==> config.mk <==
export PLATFORM = ihp-sg13g2
export DESIGN_NAME = cp0_exception_unit
export DESIGN_NICKNAME = d
export VERILOG_FILES = /design/src/rtl/cp0_exception_unit.sv
export SDC_FILE = /design/constraint.sdc
export NUM_CORES = 1
export LEC_CHECK = 0
export ABC_AREA = 0
export BUFFER_PORTS_ARGS = -buffer_cell sg13g2_buf_2
export CORE_MARGIN = 20
export CORE_UTILIZATION = 46
export CTS_BUF_LIST = sg13g2_buf_8 sg13g2_buf_16
export DETAILED_ROUTE_END_ITERATION = 10
export GPL_ROUTABILITY_DRIVEN = 0
export PLACE_DENSITY = 0.9
export SYNTH_ARGS = -nofsm -noshare
export SYNTH_HDL_FRONTEND = slang
export SYNTH_SLANG_ARGS = --single-unit
==> constraint.sdc <==
create_clock -name clk -period 1.1 [get_ports clk]
set_clock_uncertainty 0.05 [all_clocks]
set_input_delay 0.11 -clock clk [delete_from_list [all_inputs] [get_ports clk]]
set_output_delay 0.11 -clock clk [all_outputs]
set_load 0.01 [all_outputs]
==> src/rtl/cp0_exception_unit.sv <==
// cp0_exception_unit: coprocessor-0 trap/return responder.
// Holds Status, Cause and EPC. Accepts synchronous traps and eret from decode,
// stacks the interrupt-enable bits, and issues a registered PC redirect to
// fetch. The pipeline is stalled until fetch accepts the redirect.
// Optional build macro: CP0_TIMER_EN adds Count/Compare and a timer interrupt.
//
// Redirect handshake: redirect_valid is high for the whole REDIRECT state and
// redirect_pc is held stable; the transfer completes on the rising edge where
// redirect_valid and redirect_ready are both 1, after which the FSM is IDLE.
module cp0_exception_unit #(
    parameter logic [31:0] EXC_VECTOR   = 32'h0000_0004,
    parameter logic [31:0] STATUS_RESET = 32'h0000_0701
) (
    input  logic        clk,
    input  logic        rst_n,
    input  logic [31:0] pc_in,
    input  logic        exception_in,
    input  logic [4:0]  cause_in,
    input  logic        eret_in,
    input  logic        mtc0_we,
    input  logic [4:0]  cp0_addr,
    input  logic [31:0] wdata,
    output logic [31:0] rdata,
    output logic [31:0] status_out,
    output logic [31:0] epc_out,
    output logic        redirect_valid,
    output logic [31:0] redirect_pc,
    input  logic        redirect_ready,
    output logic        stall_out,
    output logic        timer_irq,
    output logic        dbg_state
);

    typedef enum logic {
        ST_IDLE     = 1'b0,
        ST_REDIRECT = 1'b1
    } state_t;

    localparam logic [4:0] ADDR_COUNT   = 5'd9;
    localparam logic [4:0] ADDR_COMPARE = 5'd11;
    localparam logic [4:0] ADDR_STATUS  = 5'd12;
    localparam logic [4:0] ADDR_CAUSE   = 5'd13;
    localparam logic [4:0] ADDR_EPC     = 5'd14;

    localparam logic [4:0] EXC_SYSCALL = 5'b01000;
    localparam logic [4:0] EXC_BREAK   = 5'b01001;
    localparam logic [4:0] EXC_TEQ     = 5'b01101;

    state_t      r_state;
    state_t      w_state_nxt;
    logic [31:0] r_status;
    logic [4:0]  r_exc_code;
    logic [31:0] r_epc;
    logic [31:0] r_redirect_pc;

    logic        w_idle;
    logic        w_mask_ok;
    logic        w_take_exc;
    logic        w_take_tmr;
    logic        w_take_eret;
    logic        w_do_mtc0;
    logic        w_pending;
    logic [31:0] w_cause;
    logic [31:0] w_count;
    logic [31:0] w_compare;

    assign w_idle = (r_state == ST_IDLE);

    // Per-cause mask lookup; unknown codes are never accepted.
    always_comb begin
        w_mask_ok = 1'b0;
        case (cause_in)
            EXC_SYSCALL: w_mask_ok = r_status[8];
            EXC_BREAK:   w_mask_ok = r_status[9];
            EXC_TEQ:     w_mask_ok = r_status[10];
            default:     w_mask_ok = 1'b0;
        endcase
    end

    // Request arbitration: trap > timer > eret > mtc0, only while IDLE.
    assign w_take_exc  = w_idle && exception_in && r_status[0] && w_mask_ok;
    assign w_take_eret = w_idle && eret_in && !w_take_exc && !w_take_tmr;
    assign w_do_mtc0   = w_idle && mtc0_we && !w_take_exc && !w_take_tmr && !eret_in;

`ifdef CP0_TIMER_EN
    logic [31:0] r_count;
    logic [31:0] r_compare;
    logic        r_pending;

    assign w_take_tmr = w_idle && r_pending && r_status[0] && r_status[15] && !w_take_exc;
    assign w_pending  = r_pending;
    assign w_count    = r_count;
    assign w_compare  = r_compare;

    // Free-running counter, reloadable by mtc0.
    always_ff @(posedge clk or negedge rst_n) begin
        if (!rst_n) begin
            r_count <= 32'h0;
        end else if (w_do_mtc0 && cp0_addr == ADDR_COUNT) begin
            r_count <= wdata;
        end else begin
            r_count <= r_count + 32'h1;
        end
    end

    // Compare register and pending flag; a Compare write acknowledges the interrupt.
    always_ff @(posedge clk or negedge rst_n) begin
        if (!rst_n) begin
            r_compare <= 32'h0;
            r_pending <= 1'b0;
        end else if (w_do_mtc0 && cp0_addr == ADDR_COMPARE) begin
            r_compare <= wdata;
            r_pending <= 1'b0;
        end else if (r_count == r_compare && r_compare != 32'h0) begin
            r_pending <= 1'b1;
        end
    end
`else
    assign w_take_tmr = 1'b0;
    assign w_pending  = 1'b0;
    assign w_count    = 32'h0;
    assign w_compare  = 32'h0;
`endif

    assign w_cause = {16'h0, w_pending, 8'h0, r_exc_code, 2'b00};

    // CP0 read mux; shows the current (pre-write) register contents.
    always_comb begin
        rdata = 32'h0;
        case (cp0_addr)
            ADDR_STATUS:  rdata = r_status;
            ADDR_CAUSE:   rdata = w_cause;
            ADDR_EPC:     rdata = r_epc;
            ADDR_COUNT:   rdata = w_count;
            ADDR_COMPARE: rdata = w_compare;
            default:      rdata = 32'h0;
        endcase
    end

    // Architectural state updates: trap entry, return, and mtc0 writes.
    always_ff @(posedge clk or negedge rst_n) begin
        if (!rst_n) begin
            r_status   <= STATUS_RESET;
            r_exc_code <= 5'h0;
            r_epc      <= 32'h0;
        end else if (w_take_exc) begin
            r_epc         <= pc_in;
            r_exc_code    <= cause_in;
            r_status[5:0] <= {r_status[3:0], 2'b00};
        end else if (w_take_tmr) begin
            r_epc         <= pc_in;
            r_exc_code    <= 5'h0;
            r_status[5:0] <= {r_status[3:0], 2'b00};
        end else if (w_take_eret) begin
            r_status[5:0] <= {2'b00, r_status[5:2]};
        end else if (w_do_mtc0) begin
            case (cp0_addr)
                ADDR_STATUS: r_status   <= wdata;
                ADDR_CAUSE:  r_exc_code <= wdata[6:2];
                ADDR_EPC:    r_epc      <= wdata;
                default:     ;
            endcase
        end
    end

    // Redirect target captured on the request edge and held through REDIRECT.
    always_ff @(posedge clk or negedge rst_n) begin
        if (!rst_n) begin
            r_redirect_pc <= 32'h0;
        end else if (w_take_exc || w_take_tmr) begin
            r_redirect_pc <= EXC_VECTOR;
        end else if (w_take_eret) begin
            r_redirect_pc <= r_epc;
        end
    end

    // FSM state register.
    always_ff @(posedge clk or negedge rst_n) begin
        if (!rst_n) begin
            r_state <= ST_IDLE;
        end else begin
            r_state <= w_state_nxt;
        end
    end

    // FSM next-state: enter REDIRECT on any accepted request, leave on ready.
    always_comb begin
        w_state_nxt = r_state;
        case (r_state)
            ST_IDLE:     if (w_take_exc || w_take_tmr || w_take_eret) w_state_nxt = ST_REDIRECT;
            ST_REDIRECT: if (redirect_ready) w_state_nxt = ST_IDLE;
            default:     w_state_nxt = ST_IDLE;
        endcase
    end

    assign redirect_valid = (r_state == ST_REDIRECT);
    assign stall_out      = (r_state != ST_IDLE);
    assign redirect_pc    = r_redirect_pc;
    assign status_out     = r_status;
    assign epc_out        = r_epc;
    assign timer_irq      = w_pending;
    assign dbg_state      = r_state;

endmodule

* Word level (Yosys, flattened, before mapping)
Cells that the tools add are included.
Storage, ports and cells: word-level logic and storage cells 56, output and inout port bits 132, memories kept 0, register bits 102, memory bits (writable) 0, bits in latches 0, input bits 80, memory bits (read-only) 0
Operators by class: multipliers 0, eq/ne operators 7, bitwise operators 3, add/subtract/negate cells 0, divide/modulo/power cells 0, shift-type cells 0, reductions and logical operators 21, multiplexer cells 19, magnitude comparators 0
Operator list (number):
- $mux 32 | 6
- $pmux 32 s3 | 1
- $eq 5x4->1 const B | 6
- $mux 6 | 4
- $mux 5 | 4
- $logic_and 1x1->1 | 8
- $reduce_bool 2->1 | 4
- $reduce_and 3->1 | 2
- $reduce_bool 3->1 | 2
- $reduce_and 4->1 | 1
- $not 1->1 | 3
- $pmux 1 s3 | 1
- $logic_not 1->1 | 2
- $mux 1 | 2
- $ne 2x2->1 const B | 1
- $pmux 1 s2 | 1
- $reduce_and 2->1 | 1
- $logic_or 1x1->1 | 1

* Depth between registers and ports, before layout
word-level depth 10, mapped depth 8, gate-level depth less buffers 5

* Least setup slack after synthesis
Ideal clock, no wire load.
path kind register to register, start reg r_state (netlist: dbg_state), end reg r_epc[8] (netlist: epc_out[8]), path slack -0.132 ns, setup time 0.123 ns, cell stages (with the launch flop) 8, required time 0.927 ns, clock period less this slack 1.232 ns, arrival 1.059 ns, cell sequence dfrbpq_1 -> or2_1 -> nor4_2 -> and2_1 -> buf_8 -> buf_8 -> mux2_1 -> mux2_2
On the way: word-level cells in the longest chain between the ends 9, elaborated cells between the ends (all ways) 15, those cells by class eq/ne (1); mux (1); bitwise (1); reduce/logical (12)
Ends and longest elaborated chain:
- from (decl) | line 49 | state_t r_state;
- from (signal assigned) | line 182 | r_state <= w_state_nxt;
- $not 1->1 (*)
- $logic_and 1x1->1 (3 in a row) | line 81 | assign w_take_exc = w_idle && exception_in && r_status[0] && w_mask_ok;
- $logic_not 1->1 | line 82, 83
- $logic_and 1x1->1 (2 in a row) | line 83 | assign w_do_mtc0 = w_idle && mtc0_we && !w_take_exc && !w_take_tmr && !eret_in;
- $reduce_bool 2->1 (no source line)
- $reduce_and 3->1 (no source line)
- to (signal assigned) | line 147 | r_epc <= pc_in;
- to (signal assigned) | line 151 | r_epc <= pc_in;
- to (signal assigned) | line 160 | ADDR_EPC: r_epc <= wdata;
- to (decl) | line 53 | logic [31:0] r_epc;
Mark *: on every way between the ends. The rest lies on a longest branch, timed or not. A chain may end at the register's enable or synchronous reset.

* Worst setup path after layout
start reg r_status[8] (netlist: status_out[8]), end reg r_epc[17] (netlist: epc_out[17])
On the way: word-level cells in the longest chain between the ends 7, elaborated cells between the ends (all ways) 11, those cells by class eq/ne (1); mux (2); reduce/logical (8)
Ends and longest elaborated chain:
- from (decl) | line 51 | logic [31:0] r_status;
- from (signal assigned) | line 158 | ADDR_STATUS: r_status <= wdata;
- $pmux 1 s3 (*) | line 72 | case (cause_in)
- $logic_and 1x1->1 (*) | line 81
- $logic_not 1->1 | line 82, 83
- $logic_and 1x1->1 (2 in a row) | line 83
- $reduce_bool 2->1 (no source line)
- $reduce_and 3->1 (no source line)
Marked as above.

==> metrics.txt <==
Ys Warns 1; Critical Path Start Type register; WL final 29100 um; CTS root buf buf_8; Final Setup Violations 120; synthesized flop and latch total 102; total grt overflow 0; Worst Reg2Reg Path Length in Cells 8; ant diodes 0; CP Class reg -> reg; core box area 0.0192 mm2; Initial Util 0.481; fin crit share 1.26; Clk Latency, worst-skew pair 0.29 ns; MaxCap Viol Count 0; Top FF cell, synth dfrbpq_1; Place WS -0.268 ns; Final Critical Period 1.38 ns; Max VDD drop 76.8 mV; # nets final 906; TritonCTS clock tree built; Synth top area share 0.541; vias per cell 6.20; library cells used by synthesis 27; Crit path depth 8; # Taps 0; io pins 212; Crit path required time 1.23 ns; Synthesized Nets 557; die height 182 um; crit-path leading delay family buffers and inverters; Critical Path Fanout Max 5; first-pass GRT wire length 41000 um; routed via count 5168; Design Power 13.2 mW; Pwr per Cell Area 935 mW/mm2; outcome finished, violations left; Worst Setup End Kind register; Filler cells 765; Mapped Avg Cell Area 19.4 um2; Port Buffers 210; Routed Antenna Nets 0; Area contributors post-synth dfrbpq_1 54%, mux2_1 12%, mux2_2 7.4%; Critical Path Max Stage Delay 0.20 ns; hold-critical path depth 3; synth-to-layout area growth 52.6%; Buf/Inv on CP 3; Post-Syn Instances 477; HP Class in -> reg; WL per Instance 34.9 um; Slowest-stage cell, CP dfrbpq_1; failing checks max-fanout violations, negative setup slack; unrepaired setup endpoints after global routing yes; reg2reg setup slack -0.28 ns; initial antenna violation count 0; critical path, cell by cell nor3_1 -> a21o_1 -> buf_1 -> nand2_2 -> buf_2 -> buf_4 -> mux2_1 -> mux2_2; Die Area 0.0330 mm2; Initial DRT Pass Iterations 4; Rel. slew slack 0.906; Clock Pin Slew Worst Setup and Hold Paths 0.03 ns; Worst Tran Pin Value 0.236 ns; CTS buffer count 17; CTS Buffer Depth 2; Post-DP Area 0.0119 mm2; Post-DP HPWL 21600 um; fraction of layout instances using a drive strength above 1 0.462; Seq/Total Area, Yosys 0.541; # rows 36; H-tree levels 4; pin count of the biggest net entering global routing 17; Final Instance Area 0.0141 mm2; leading cell type by number of instances after synthesis dfrbpq_1; fmax 724 MHz; Residual DRC 0; max-fanout violation count 1; leading area contributor after synthesis dfrbpq_1; vias in the first global route 5047; width of the chip 182 um; DRT iter0 DRCs 488; clock sink count 102; LEAKAGE 477 nW; fin. max-slew vios 0; Final Hold Viols 0; most frequent cells after synthesis 102 x dfrbpq_1, 82 x nand2_1, 59 x mux2_1, 50 x a21oi_1; worst setup margin -0.282 ns; arrival time worst endpoint 1.51 ns; synthesized area 0.00923 mm2; GRT Overall Usage 0.112
-- repair_timing --
action	in CTS	in global routing
hold buffers	27	0
hold endpoints to repair	27	0
pin swaps	28	20
gates resized for setup	63	47
endpoints found under the setup margin	125	133
setup buffers	17	14
-- path summary, 6_finish.rpt --
| kind | startpoint | end |
|---|---|---|
| max | status_out[8] | epc_out[17] |
| min | wdata[5] | status_out[5] |
| max reg2reg | status_out[8] | epc_out[17] |
| min reg2reg | redirect_pc[16] | redirect_pc[16] |
| max in group asynchronous | rst_n | epc_out[11] |
| min in group asynchronous | rst_n | redirect_pc[0] |
-- cell usage in the layout (no fill, tap or decap), drive strengths merged --
cell type / n
inv: 44
o21ai: 17
mux2: 93
dfrbpq: 102
nor2: 6
a21o: 2
or2: 2
nand3: 5
tielo: 1
nor3: 4
nand2b: 3
a22oi: 25
nor4: 1
a21oi: 51
nand3b: 1
dlygate4sd3: 27
nor2b: 6
nand4: 1
nand2: 82
buf: 356
and2: 5
-- through the flow --
step,hold WS (ns),cells,util,TNS [ns]
CTS,0.00523,823,0.714,-9.53
global placement,0.199,752,0.618,-14.65
detailed placement,0.203,752,0.618,-18.76
floorplan,0.131,477,-,-4.96
global route,0.0148,834,0.734,-25.74
finish,0.0124,834,0.734,-17.42
-- cell type report --
| type | count | area, um2 | area share |
|---|---|---|---|
| Sequential cell | 102 | 5010 | 0.356 |
| Timing Repair Buffer | 366 | 4360 | 0.309 |
| Multi-Input combinational cell | 304 | 3720 | 0.264 |
| Clock buffer | 17 | 749 | 0.0532 |
| Inverter | 34 | 187 | 0.0133 |
| Clock inverter | 10 | 54.4 | 0.00386 |
| Tie cell | 1 | 7.26 | 0.000515 |
-- flip-flops by register name (all words and copies together), names as in the netlist --
name and count:
dbg_state 1, epc_out 32, r_exc_code 5, redirect_pc 32, status_out 32
-- report_power, final --
group          switching, mW  internal, mW  total (mW)
registers              0.608          6.55        7.16
logic                   1.22          1.45        2.67
clock network           1.14          2.20        3.35
-- per-layer routing --
layer   vias up  routed length [um]  GRT usage
Metal2     2442               15700      0.307
Metal1     2414                   -          -
Metal4        4                2470     0.0100
Metal3      308               10900      0.149
Metal5        -                   8          0
-- tightest hold or removal path: stages --
cell	delay, ns
buf_2	0.07
a21oi_2	0.07
o21ai_1	0.06
-- cells by family (layout without fill, tap and decap cells) --
logic type | after synthesis | after routing | synth area share
other | 1 | 1 | 0.000786
AOI/OAI and AO/OA | 95 | 95 | 0.0996
DFF | 102 | 102 | 0.541
muxes | 93 | 93 | 0.189
and+or+nand+nor | 116 | 116 | 0.101
buffers and inverters | 70 | 427 | 0.0682
No activity file was read; power rests on OpenSTA's default activity.
